--- src/rtl/cdm_mult_pipe.sv ---
// ============================================================================
// cdm_mult_pipe
// ----------------------------------------------------------------------------
// Pipelined carry-disregard approximate multiplier with a valid/ready stream
// interface, a per-beat exact/approximate mode, a per-result error output
// and running error statistics.
//
// Approximate product (mode = 0):
//   * product columns c < K: the result bit is the OR of every partial
//     product bit in that column, and no carry leaves the column;
//   * product columns c >= K: the partial products of those columns are
//     summed exactly, truncated to the 2W-bit product width.
// Exact product (mode = 1): R = A * B.
// Error: E = A * B - R, which is never negative.
//
// Pipeline (one global advance enable, bubbles are not collapsed):
//   stage 1 : register A, B, mode
//   stage 2 : low-column OR vector, high-column partial sum, exact product
//   stage 3 : select R, compute E, registered outputs
//
// Parameters
//   W  : operand width (2..32)
//   K  : number of low product columns with carries disregarded (0..2W)
//   CW : statistics counter width
//
// Ports
//   clk        in   1    clock, rising edge
//   rst_n      in   1    asynchronous active-low reset
//   in_valid   in   1    operand beat valid
//   in_ready   out  1    block accepts beat (= advance enable)
//   A          in   W    multiplicand, unsigned
//   B          in   W    multiplier, unsigned
//   mode       in   1    0 = approximate, 1 = exact
//   out_valid  out  1    result valid
//   out_ready  in   1    consumer accepts result
//   R          out  2W   product (approximate or exact)
//   E          out  2W   exact product minus R
//   clr_stats  in   1    synchronous clear of statistics
//   txn_cnt    out  CW   completed output transactions (wraps)
//   err_acc    out  CW   saturating sum of E over completed transactions
// ============================================================================
module cdm_mult_pipe #(
    parameter int W  = 8,
    parameter int K  = 9,
    parameter int CW = 32
) (
    input  logic            clk,
    input  logic            rst_n,
    input  logic            in_valid,
    output logic            in_ready,
    input  logic [W-1:0]    A,
    input  logic [W-1:0]    B,
    input  logic            mode,
    output logic            out_valid,
    input  logic            out_ready,
    output logic [2*W-1:0]  R,
    output logic [2*W-1:0]  E,
    input  logic            clr_stats,
    output logic [CW-1:0]   txn_cnt,
    output logic [CW-1:0]   err_acc
);

    localparam int PW = 2 * W;
    // Wide enough to hold err_acc + E without wrapping, so saturation is exact.
    localparam int SW = ((CW > PW) ? CW : PW) + 1;

    // ------------------------------------------------------------------------
    // Helper functions
    // ------------------------------------------------------------------------

    // Mask of the product columns that keep exact carry propagation (c >= K).
    function automatic logic [PW-1:0] hi_mask_f();
        logic [PW-1:0] m;
        m = {PW{1'b0}};
        for (int c = 0; c < PW; c++) begin
            if (c >= K) begin
                m[c] = 1'b1;
            end else begin
                m[c] = 1'b0;
            end
        end
        return m;
    endfunction

    localparam logic [PW-1:0] HI_MASK = hi_mask_f();

    // Column-wise OR of the partial products, restricted to columns c < K.
    function automatic logic [PW-1:0] col_or_f(input logic [W-1:0] a,
                                               input logic [W-1:0] b);
        logic [PW-1:0] v;
        v = {PW{1'b0}};
        for (int i = 0; i < W; i++) begin
            for (int j = 0; j < W; j++) begin
                v[i+j] = v[i+j] | (a[i] & b[j]);
            end
        end
        return v & ~HI_MASK;
    endfunction

    // Exact sum of the partial products whose column is >= K. Each row is
    // b shifted by i with its low columns masked off, so the result has only
    // zeros below column K and can be ORed with the low-column vector.
    // This sum never exceeds A*B, so it always fits in 2W bits.
    function automatic logic [PW-1:0] hi_sum_f(input logic [W-1:0] a,
                                               input logic [W-1:0] b);
        logic [PW-1:0] s;
        logic [PW-1:0] row;
        s = {PW{1'b0}};
        for (int i = 0; i < W; i++) begin
            row = ({{W{1'b0}}, b} << i) & HI_MASK;
            s   = s + (a[i] ? row : {PW{1'b0}});
        end
        return s;
    endfunction

    // Full-width exact product.
    function automatic logic [PW-1:0] exact_f(input logic [W-1:0] a,
                                              input logic [W-1:0] b);
        return {{W{1'b0}}, a} * {{W{1'b0}}, b};
    endfunction

    // ------------------------------------------------------------------------
    // Pipeline registers
    // ------------------------------------------------------------------------
    logic            r_s1_v;
    logic [W-1:0]    r_s1_a;
    logic [W-1:0]    r_s1_b;
    logic            r_s1_mode;

    logic            r_s2_v;
    logic [PW-1:0]   r_s2_lo;
    logic [PW-1:0]   r_s2_hi;
    logic [PW-1:0]   r_s2_exact;
    logic            r_s2_mode;

    logic            r_out_v;
    logic [PW-1:0]   r_r;
    logic [PW-1:0]   r_e;

    logic [CW-1:0]   r_txn_cnt;
    logic [CW-1:0]   r_err_acc;

    // ------------------------------------------------------------------------
    // Combinational signals
    // ------------------------------------------------------------------------
    logic            w_adv;
    logic            w_hs;
    logic [PW-1:0]   w_r_sel;
    logic [PW-1:0]   w_e;
    logic [SW-1:0]   w_err_sum;
    logic [CW-1:0]   w_err_next;

    localparam logic [SW-1:0] CNT_MAX = SW'({CW{1'b1}});

    // Global advance enable and output handshake.
    always_comb begin
        w_adv = 1'b0;
        w_hs  = 1'b0;
        w_adv = (~r_out_v) | out_ready;
        w_hs  = r_out_v & out_ready;
    end

    // Stage 3 datapath: result select and error.
    always_comb begin
        w_r_sel = {PW{1'b0}};
        w_e     = {PW{1'b0}};
        if (r_s2_mode) begin
            w_r_sel = r_s2_exact;
        end else begin
            w_r_sel = r_s2_hi | r_s2_lo;
        end
        w_e = r_s2_exact - w_r_sel;
    end

    // Saturating next value of the error accumulator.
    always_comb begin
        w_err_sum  = {SW{1'b0}};
        w_err_next = {CW{1'b0}};
        w_err_sum  = SW'(r_err_acc) + SW'(r_e);
        if (w_err_sum > CNT_MAX) begin
            w_err_next = {CW{1'b1}};
        end else begin
            w_err_next = w_err_sum[CW-1:0];
        end
    end

    // Stage 1: capture operands; data only loads when a beat is accepted.
    always_ff @(posedge clk or negedge rst_n) begin
        if (!rst_n) begin
            r_s1_v    <= 1'b0;
            r_s1_a    <= {W{1'b0}};
            r_s1_b    <= {W{1'b0}};
            r_s1_mode <= 1'b0;
        end else if (w_adv) begin
            r_s1_v <= in_valid;
            if (in_valid) begin
                r_s1_a    <= A;
                r_s1_b    <= B;
                r_s1_mode <= mode;
            end
        end
    end

    // Stage 2: low-column OR vector, high-column sum and exact product.
    always_ff @(posedge clk or negedge rst_n) begin
        if (!rst_n) begin
            r_s2_v     <= 1'b0;
            r_s2_lo    <= {PW{1'b0}};
            r_s2_hi    <= {PW{1'b0}};
            r_s2_exact <= {PW{1'b0}};
            r_s2_mode  <= 1'b0;
        end else if (w_adv) begin
            r_s2_v <= r_s1_v;
            if (r_s1_v) begin
                r_s2_lo    <= col_or_f(r_s1_a, r_s1_b);
                r_s2_hi    <= hi_sum_f(r_s1_a, r_s1_b);
                r_s2_exact <= exact_f(r_s1_a, r_s1_b);
                r_s2_mode  <= r_s1_mode;
            end
        end
    end

    // Stage 3: registered outputs; R/E hold while the consumer stalls.
    always_ff @(posedge clk or negedge rst_n) begin
        if (!rst_n) begin
            r_out_v <= 1'b0;
            r_r     <= {PW{1'b0}};
            r_e     <= {PW{1'b0}};
        end else if (w_adv) begin
            r_out_v <= r_s2_v;
            if (r_s2_v) begin
                r_r <= w_r_sel;
                r_e <= w_e;
            end
        end
    end

    // Statistics: clear has priority over a completing handshake.
    always_ff @(posedge clk or negedge rst_n) begin
        if (!rst_n) begin
            r_txn_cnt <= {CW{1'b0}};
            r_err_acc <= {CW{1'b0}};
        end else if (clr_stats) begin
            r_txn_cnt <= {CW{1'b0}};
            r_err_acc <= {CW{1'b0}};
        end else if (w_hs) begin
            r_txn_cnt <= r_txn_cnt + CW'(1'b1);
            r_err_acc <= w_err_next;
        end
    end

    assign in_ready  = w_adv;
    assign out_valid = r_out_v;
    assign R         = r_r;
    assign E         = r_e;
    assign txn_cnt   = r_txn_cnt;
    assign err_acc   = r_err_acc;

endmodule

--- config.mk ---
export PLATFORM = ihp-sg13g2
export DESIGN_NAME = cdm_mult_pipe
export DESIGN_NICKNAME = d
export VERILOG_FILES = /design/src/rtl/cdm_mult_pipe.sv
export SDC_FILE = /design/constraint.sdc
export NUM_CORES = 1
export LEC_CHECK = 0
export ABC_AREA = 1
export ABC_CLOCK_PERIOD_IN_PS = 2700
export BUFFER_PORTS_ARGS = -buffer_cell sg13g2_buf_2
export CORE_AREA = 30 30 195 361
export DETAILED_ROUTE_END_ITERATION = 7
export DIE_AREA = 0 0 225 391
export GPL_TIMING_DRIVEN = 0
export SETUP_SLACK_MARGIN = 0.02
export SLEW_MARGIN = 20
export SYNTH_ARGS = -nofsm -noshare
export SYNTH_HDL_FRONTEND = slang
export SYNTH_SLANG_ARGS = --single-unit
--- constraint.sdc ---
create_clock -name clk -period 2.7 [get_ports clk]
set_input_delay 0.27 -clock clk [delete_from_list [all_inputs] [get_ports clk]]
set_output_delay 0.27 -clock clk [all_outputs]
set_load 0.02 [all_outputs]
==> run metrics, run 1 <==
status finished, violations left; failing checks fanout limit; DRC Markers 0; Final TNS setup 0 ns; antenna-violating nets left 0; H-tree Lvls 5; diode count 0; Avg WL per Cell between 20 and 30 µm; Skew-Pair Late Insertion Delay ~0.29 ns; top cells by area in the synthesized netlist dfrbpq_1 (39%), nand2_1 (9.5%), nor2_1 (6.3%), xnor2_1 (5.8%), a21oi_1 (5.7%); Tot Pwr 15.12 mW; Lkg Pwr between 2000 and 2500 nW; clk sink count 147; Layout Skew 0.01377 ns; Critical Path Sink Type flop; Least-Margin Pin Slew 0.3180 ns; clock slew at reported path FFs ~0.02 ns; Cell Area, Synth between 15,000 and 20,000 µm²; CTS buffer count a little under 50; post-synthesis sequential area ratio 0.3864; Final Cycle Share 0.9592; reg2reg start err_acc[2]$_DFFE_PN0P_; First-pass DRT Iterations 5; final-layout fill cell count 3,418; Peak supply drop 0.01744 V; final core utilization 0.4229; mean post-synth cell area 13.14 µm²; Worst setup SP type flop; Post-CTS Hold Fix Bufs 0; Post-Route WL around 45,000 µm; WP data required 2.87 ns; die area just under 90,000 µm²; dpl ws -0.07597 ns; total gr overflow 0; slack of the critical path about 0.11 ns; Hold Path Class in2reg; share of layout cells above drive strength 1 0.1806; first-pass GRT wire length slightly below 70,000 µm; Fmax just under 400 MHz; most common cell in the netlist nand2_1; Main synth FF type dfrbpq_1; port bufs 117; gp weighted congestion about 0.54; Placed Instances around 1,600; standard-cell row count between 80 and 90; number of global-route vias before repair around 9,400; I/O Pins 120; Area Growth Syn to Fin 22.86%; Well Taps 0; CP Launch Point err_acc[2]$_DFFE_PN0P_; final hold vios 0; Ys Warns 1; max_cap viols 0; Netlist cell types 36; Synth top area share 0.3864; register area 7205 µm²; final net count approximately 1,700; Post-synth top cells nand2_1 (244), nor2_1 (163), inv_1 (160), dfrbpq_1 (147), a21oi_1 (117); post-synth net total 1,440; max-fanout violation count 1; Die Ht 391 µm; Vias per Instance 5.907; area of the multi-input gates 9878 µm²; CTS max path bufs 3; Setup Viol. Count Final 0; routed via count 10,072; arrival time at the worst endpoint approximately 2.8 ns; Detail Placement HPWL 37,080 µm; total global-route track usage 0.06765; #FFs+latches synth between 100 and 150; final std cells w/o fill around 1,700; HP Start B[0]; max-slew violations 0; pin count of the biggest net entering global routing 17; Rel. slew slack 0.8732; Mapped Cells around 1,400; First DRT Iteration DRCs 600; core area about 54,000 µm²; die width between 200 and 250 µm; PD cells ~660 nW/µm²; Max FO, Critical Path 8; CTS root buf buf_16; Setup CP Type reg2reg; post-synth top area cell dfrbpq_1; Tmin final ~2.6 ns; CTS tree done; initial antenna violation count 0; Initial Util 0.3442
[final timing paths]
check | endpoint | slack (ns) | cells after the start
worst max-delay path | err_acc[20]$_DFFE_PN0P_ | 0.11 | 25
worst min-delay path | r_s1_b[0]$_DFFE_PN0P_ | 0.16 | 3
worst max register to register | err_acc[20]$_DFFE_PN0P_ | 0.11 | 25
worst min register to register | R[0]$_DFFE_PN0P_ | 0.30 | 2
max in group asynchronous | err_acc[18]$_DFFE_PN0P_ | 1.35 | 6
min in group asynchronous | r_s2_hi[15]$_DFFE_PN0P_ | 0.32 | 2
[what timing repair did]
action	CTS	global route
endpoints found under the setup margin	17	29
resized for setup	3	29
pin swaps	3	24
setup buffers	19	29
[layout by cell type, fill, tap and decap left out, types with 50 or more instances in the layout]
cell type / instances
a21oi_1: 113
buf_1: 126
buf_16: 50
buf_2: 129
dfrbpq_1: 145
inv_1: 171
nand2_1: 237
nand2_2: 60
nand3_1: 83
nor2_1: 160
nor3_1: 57
o21ai_1: 65
xnor2_1: 74
[report_power, final]
part	switching, mW	total [mW]	internal, mW
registers	0.274	4.06	3.79
logic	4.31	7.45	3.14
clock network	0.963	3.60	2.64
total	5.55	15.1	9.57
[per-stage QoR]
| stage | cell area (µm²) | hold slack (ns) |
|---|---|---|
| after floorplan | 18640 | 0.2678 |
| after global placement | 19700 | 0.2823 |
| after detailed placement | 20150 | 0.2915 |
| after CTS | 22600 | 0.1174 |
| after global routing | 22900 | 0.1144 |
| final | 22900 | 0.1591 |
[per-layer routing]
layer	wire length, µm	share of wire	track usage
Metal2	24970	0.55	0.1818
Metal3	17270	0.38	0.09320
Metal4	3048	0.067	0.005567
Metal5	62	0.0014	0
[sequential cells by signal (all words and copies together) (netlist names), 7 cells and up]
register	flops
err_acc	32
txn_cnt	32
R	16
r_s2_exact	16
E	15
r_s1_a	8
r_s1_b	8
r_s2_lo	8
r_s2_hi	7
[cell families (layout without fill, tap and decap cells)]
kind of cell / count (synthesis) / after routing / synth area share
simple gates: 701 / 701 / 0.3132
buf+inv: 225 / 512 / 0.08666
compound gates: 220 / 220 / 0.1132
flops: 147 / 147 / 0.3864
xor+xnor: 106 / 106 / 0.08257
mux: 18 / 18 / 0.01753
other cells: 1 / 1 / 0.0003895
[cell type report]
class	instances	share of cell area
repair buffers	225	0.08273
clock inverters	13	0.003091
flip-flops and latches	147	0.3147
plain buffers	51	0.02774
tie cells	1	0.0003170
inverters	174	0.04295
multi-input cells	1045	0.4314
clock buffers	49	0.09708
[worst max-delay path: stages (launching register included)]
cell      delay, ns
dfrbpq_2       0.19
xnor2_1        0.13
nor2_2         0.10
a21oi_2        0.05
a21oi_2        0.10
o21ai_1        0.13
o21ai_1        0.13
nand2_1        0.10
nand2_2        0.05
a21oi_2        0.08
o21ai_1        0.15
buf_1          0.12
nand2_2        0.05
nand2b_2       0.05
nand2_2        0.05
nand3_1        0.05
nand3_1        0.09
nand2b_2       0.09
nand3b_1       0.10
buf_4          0.11
nor2b_2        0.07
and2_2         0.15
inv_4          0.06
buf_8          0.08
buf_2          0.12
nand2_1        0.05
Power figures use the tool's default switching activity.
==> inputs of run 2 (changes only) <==
--- a/config.mk
+++ b/config.mk
@@ -5,12 +5,12 @@
 export SDC_FILE = /design/constraint.sdc
 export NUM_CORES = 1
 export LEC_CHECK = 0
-export ABC_AREA = 1
+export ABC_AREA = 0
 export ABC_CLOCK_PERIOD_IN_PS = 2700
 export BUFFER_PORTS_ARGS = -buffer_cell sg13g2_buf_2
-export CORE_AREA = 30 30 195 361
+export CORE_AREA = 30 30 199 369
 export DETAILED_ROUTE_END_ITERATION = 7
-export DIE_AREA = 0 0 225 391
+export DIE_AREA = 0 0 229 399
 export GPL_TIMING_DRIVEN = 0
 export SETUP_SLACK_MARGIN = 0.02
 export SLEW_MARGIN = 20
==> run metrics, run 2 <==
total global-route track usage 0.07084; diode count 0; max_cap viols 0; FF-to-FF path depth 20; H-tree Lvls 5; Detail Placement HPWL 39,510 µm; Top Family by Delay on Critical Path compound AO/OA/AOI/OAI gates; Worst setup SP type flop; WP depth 20; first-pass GRT wire length approximately 73,000 µm; multiplexer area fraction after synthesis 0.02967; max-fanout violation count 1; Initial Util 0.3453; placed inst area about 21,000 µm²; most frequent cells in the layout buf_1 (264), nand2_1 (178), o21ai_1 (149); final hold vios 0; post-synth net total around 1,400; Rel. slew slack 0.8654; reg2reg start r_s1_b[2]$_DFFE_PN0P_; die area between 90,000 and 100,000 µm²; share of layout cells above drive strength 1 0.1681; Setup Viol. Count Final 6; Hold Path Class in2reg; Tot Pwr about 16 mW; Post-synth top cells nand2_1 (197), o21ai_1 (149), dfrbpq_1 (147), xnor2_1 (132), nor2_1 (120); antenna-violating nets left 0; Cell Area, Synth between 15,000 and 20,000 µm²; most common cell type on the critical path xnor2_1; #FFs+latches synth 147; CTS max path bufs 3; Post-Route WL 50,740 µm; number of global-route vias before repair about 9,900; Placed Instances approximately 1,600; Compound-Gate Fraction of Synth Area 0.1470; Skew-Pair Late Insertion Delay slightly below 0.3 ns; First-pass DRT Iterations 5; clk sink count approximately 150; Setup CP Type reg2reg; Vias per Instance 6.213; Avg WL per Cell between 20 and 30 µm; Tmin final ~2.9 ns; Fmax around 350 MHz; initial antenna violation count 0; standard-cell row count 89; Metal2 Usage GRT 0.1872; max-slew violations 0; post-synthesis sequential area ratio 0.3680; Final Cycle Share 1.057; slack of the critical path -0.1546 ns; PD cells about 640 nW/µm²; Fin Hold WS between 0.15 and 0.2 ns; mean post-synth cell area between 10 and 15 µm²; die width about 230 µm; end point of the critical path r_s2_exact[12]$_DFFE_PN0P_; Well Taps 0; core area roughly 57,000 µm²; CTS tree done; gr busiest metal Metal2; most common cell in the netlist nand2_1; Area Growth Syn to Fin 29.23%; DRC Markers 0; largest family of logic cells by synthesized area simple AND/OR/NAND/NOR gates; final std cells w/o fill 1,791; failing checks fanout limit, setup timing; First DRT Iteration DRCs 719; Die Ht approximately 400 µm; post-synth top area cell dfrbpq_1; top cells by area in the synthesized netlist dfrbpq_1 (37%), xnor2_1 (9.8%), nand2_1 (7.3%), o21ai_1 (6.9%), xor2_1 (4.8%); I/O Pins 120; dpl ws -0.6559 ns; post-route cell area ~25,000 µm²; worst r2r dst r_s2_exact[12]$_DFFE_PN0P_; final net count about 1,800; CP Launch Point r_s1_b[2]$_DFFE_PN0P_; Least-Margin Pin Slew 0.3375 ns; CTS buffer count 49; status finished, violations left; worst path bufs/invs 5; crit-path max cell delay approximately 0.24 ns; arrival time at the worst endpoint 3.01 ns; slowest CP cell or3_2; port bufs roughly 120; grt Metal3 use 0.09194; commonest non-fill, non-tap cell in the layout buf_1; Mapped Cells approximately 1,400; Critical Path Sink Type flop; Worst R2R Setup Slack -0.15 ns; Ys Warns 1; total gr overflow 0; pin count of the biggest net entering global routing 17; unrepaired setup endpoints after global routing yes; Layout Skew 0.006936 ns; Metal4 GRT Util 0.01531; Synth top area share 0.3680; Peak supply drop between 0.01 and 0.015 V; Main synth FF type dfrbpq_1; Lkg Pwr roughly 2100 nW; CTS root buf buf_16; Netlist cell types 37; Max FO, Critical Path 8; xor and xnor fraction of the mapped netlist area 0.1461; CP cell instances buf_8, buf_8, buf_4, nand2_2, o21ai_1, nor2b_2, xnor2_1, xnor2_1, xnor2_1, xnor2_1, o21ai_1, buf_1, a21oi_2, a221oi_1, or3_2, a22oi_1, buf_1, nand3b_1, xnor2_1, o21ai_1; post-synthesis simple-gate area fraction 0.2506; gp weighted congestion approximately 0.52; routed via count approximately 11,000; clock slew at reported path FFs 0.02 ns; WP data required 2.86 ns
-- run 2: power by group --
part / internal [mW] / switching [mW] / total [mW]
clock network: 2.64 / 0.923 / 3.56
logic: 3.88 / 4.68 / 8.57
registers: 3.74 / 0.276 / 4.01
-- run 2: worst reg2reg max path, stage by stage (launching register included) --
cell	delay (ns)
dfrbpq_1	0.18
buf_8	0.08
buf_8	0.08
buf_4	0.12
nand2_2	0.11
o21ai_1	0.16
nor2b_2	0.19
xnor2_1	0.12
xnor2_1	0.12
xnor2_1	0.17
xnor2_1	0.16
o21ai_1	0.09
buf_1	0.09
a21oi_2	0.11
a221oi_1	0.08
or3_2	0.24
a22oi_1	0.21
buf_1	0.13
nand3b_1	0.09
xnor2_1	0.11
o21ai_1	0.08
-- run 2: through the flow --
step | util | TNS [ns]
CTS | 0.4260 | 0
detailed placement | 0.3736 | -10.01
finish | 0.4462 | -0.5209
global route | 0.4462 | -1.912
floorplan | - | 0
global placement | 0.3640 | -2.423
-- run 2: layout make-up --
type | instances | area (µm²)
multi-input combinational | 1100 | 11400
clock inverter | 13 | 70.76
clock buffer | 49 | 2223
tie | 1 | 7.258
sequential | 147 | 7223
fill | 3413 | 31390
buffer | 91 | 1011
inverter | 35 | 190.5
timing repair buffer | 355 | 3166
-- run 2: worst min-delay path by stage --
stage,to,depth (start not counted),start
after global placement,R[8]$_DFFE_PN0P_,2,R[8]$_DFFE_PN0P_
final,r_s1_a[5]$_DFFE_PN0P_,2,A[5]
after global routing,r_s1_a[5]$_DFFE_PN0P_,2,A[5]
after detailed placement,R[11]$_DFFE_PN0P_,2,R[11]$_DFFE_PN0P_
after CTS,r_s1_a[5]$_DFFE_PN0P_,2,A[5]
after floorplan,r_s2_exact[0]$_DFFE_PN0P_,2,r_s2_exact[0]$_DFFE_PN0P_
-- run 2: kinds of logic after synthesis --
kind of cell	after synthesis
xor+xnor	197
compound gates	290
simple gates	581
other cells	1
mux	32
flops	147
buf+inv	129
-- run 2: routing by layer --
metal,up-vias,routed length (µm)
Metal5,-,3
Metal1,5565,-
Metal3,545,18660
Metal4,6,5529
Metal2,5011,26540
-- run 2: what timing repair did --
| item | CTS | global route |
|---|---|---|
| pin swaps | 49 | 69 |
| setup buffers | 55 | 110 |
| endpoints found under the setup margin | 39 | 32 |
| hold buffers | 0 | 0 |
| resized for setup | 74 | 50 |
==> inputs of run 3 (changes only) <==
--- a/config.mk
+++ b/config.mk
@@ -6,12 +6,15 @@
 export NUM_CORES = 1
 export LEC_CHECK = 0
 export ABC_AREA = 0
-export ABC_CLOCK_PERIOD_IN_PS = 2700
+export ABC_CLOCK_PERIOD_IN_PS = 3700
 export BUFFER_PORTS_ARGS = -buffer_cell sg13g2_buf_2
+export CELL_PAD_IN_SITES_DETAIL_PLACEMENT = 0
+export CELL_PAD_IN_SITES_GLOBAL_PLACEMENT = 2
 export CORE_AREA = 30 30 199 369
 export DETAILED_ROUTE_END_ITERATION = 7
 export DIE_AREA = 0 0 229 399
 export GPL_TIMING_DRIVEN = 0
+export PLACE_DENSITY_LB_ADDON = 0.1
 export SETUP_SLACK_MARGIN = 0.02
 export SLEW_MARGIN = 20
 export SYNTH_ARGS = -nofsm -noshare
==> constraint.sdc (replaced) <==
create_clock -name clk -period 3.7 [get_ports clk]
set_input_delay 0.37 -clock clk [delete_from_list [all_inputs] [get_ports clk]]
set_output_delay 0.37 -clock clk [all_outputs]
set_load 0.02 [all_outputs]
==> run metrics, run 3 (synthesized netlist as in run 2, its figures left out) <==
NetSw 3.989 mW; Vias per Instance 6.216; Die Ht 399 µm; Setup Viol. Count Final 0; total gr overflow 0; Avg WL per Cell 32.76 µm; Detail Placement HPWL 44,820 µm; final hold vios 0; share of layout cells above drive strength 1 0.1315; clk sink count between 100 and 150; First-pass DRT Iterations 4; Metal2 WL between 30,000 and 40,000 µm; Tmin final ~3.5 ns; pin count of the biggest net entering global routing 17; CTS root buf buf_16; final core utilization 0.4150; Peak supply drop ~0.011 V; DR WL Metal3 between 15,000 and 20,000 µm; antenna-violating nets left 0; number of global-route vias before repair 9,889; max-slew violations 0; die area ~91,000 µm²; Rel. slew slack 0.8148; part of the power in registers 0.269; total global-route track usage 0.07818; CTS tree done; DRC Markers 0; Lkg Pwr approximately 2200 nW; Power Internal 6.857 mW; Skew-Pair Late Insertion Delay around 0.30 ns; status finished, violations left; Least-Margin Pin Slew 0.4644 ns; slack of the critical path approximately 0.24 ns; Comb power frac 0.487; failing checks fanout limit; Well Taps 0; Post-CTS Hold Fix Bufs 0; most frequent cells in the layout nand2_1 (197), o21ai_1 (149), dfrbpq_1 (147); Hold Path Class in2reg; Critical Path Sink Type flop; I/O Pins 120; first-pass GRT wire length between 70,000 and 80,000 µm; Final TNS setup 0 ns; dpl ws between 0.15 and 0.2 ns; PD cells roughly 460 nW/µm²; Post-Route WL about 54,000 µm; WP data required between 3 and 4 ns; port bufs ~120; First DRT Iteration DRCs approximately 590; routed via count a little over 10,000; gp weighted congestion a little over 0.5; commonest non-fill, non-tap cell in the layout nand2_1; WL Metal4 2597 µm; final net count about 1,600; initial antenna violation count 0; max-fanout violation count 1; Fmax about 290 MHz; Final Cycle Share 0.9351; Setup CP Type reg2reg; Initial Util 0.3453; clock power share 0.244; unrepaired setup endpoints after global routing no; CTS buffer count 49; standard-cell row count between 80 and 90; arrival time at the worst endpoint around 3.6 ns; Tot Pwr about 11 mW; core area between 50,000 and 60,000 µm²; H-tree Lvls 5; Area Growth Syn to Fin 20.19%; CTS max path bufs 3; Layout Skew roughly 0.0098 ns; max_cap viols 0; Worst setup SP type flop; clock slew at reported path FFs 0.02 ns; Switching Share 0.3677; Max FO, Critical Path 8; die width roughly 230 µm
## run 3: final timing paths
check / startpoint / endpoint / slack (ns) / cells after the start
setup / recovery: r_s1_a[0]$_DFFE_PN0P_ / r_s2_exact[15]$_DFFE_PN0P_ / 0.24 / 20
hold / removal: A[6] / r_s1_a[6]$_DFFE_PN0P_ / 0.27 / 2
setup reg to reg: r_s1_a[0]$_DFFE_PN0P_ / r_s2_exact[15]$_DFFE_PN0P_ / 0.24 / 20
hold reg to reg: R[12]$_DFFE_PN0P_ / R[12]$_DFFE_PN0P_ / 0.28 / 2
max in group asynchronous: rst_n / txn_cnt[11]$_DFFE_PN0P_ / 2.46 / 5
min in group asynchronous: rst_n / r_s2_lo[4]$_DFFE_PN0P_ / 0.51 / 2
## run 3: through the flow
| step | area [µm²] | hold slack [ns] | cells |
|---|---|---|---|
| final | 23520 | 0.2679 | 1636 |
| after global routing | 23520 | 0.2253 | 1635 |
| after CTS | 23480 | 0.2194 | 1633 |
| after detailed placement | 21190 | 0.2765 | 1571 |
| after global placement | 20630 | 0.2713 | 1494 |
| after floorplan | 19570 | 0.2623 | 1377 |
## run 3: final cells by class
cell class	instances	area, µm²
clock inverters	13	70.76
plain buffers	94	948.9
fillers	3695	33160
inverters	35	190.5
tie cells	1	7.258
multi-input cells	1100	11230
diodes	1	5.443
clock buffers	49	2223
flip-flops and latches	147	7201
repair buffers	196	1642
## run 3: what timing repair did
item	in CTS	in global routing
resized for setup	0	1
setup buffers	0	2
setup endpoints to repair	0	5
## run 3: metal layers
| layer | global-route usage | share of wire | vias up |
|---|---|---|---|
| Metal1 | - | - | 5242 |
| Metal2 | 0.2246 | 0.60 | 4682 |
| Metal3 | 0.09706 | 0.36 | 241 |
| Metal4 | 0.004408 | 0.048 | 4 |
| Metal5 | 0 | 0.00035 | - |
## run 3: power groups by stage
stage / clock network (mW) / registers (mW) / logic, mW
6_report: 2.64 / 2.92 / 5.29
5_1_grt: 2.74 / 2.96 / 5.89
4_1_cts: 2.67 / 2.92 / 5.31
3_5_place_dp: 0 / 2.94 / 5.30
3_3_place_gp: 0 / 2.94 / 5.13
2_1_floorplan: 0 / 2.98 / 3.89
## run 3: critical path, cell delays in order (launching register included)
cell and delay, ns:
dfrbpq_1 0.18, buf_8 0.08, buf_1 0.23, buf_2 0.16
buf_1 0.23, nand2_1 0.19, xor2_1 0.20, a21o_1 0.15
buf_1 0.15, nor3_1 0.08, a221oi_1 0.18, nand3_1 0.13
xor2_1 0.14, buf_8 0.11, buf_1 0.13, nand4_1 0.08
nand3_1 0.11, nor3_1 0.31, o21ai_1 0.20, or4_1 0.22
a22oi_1 0.08
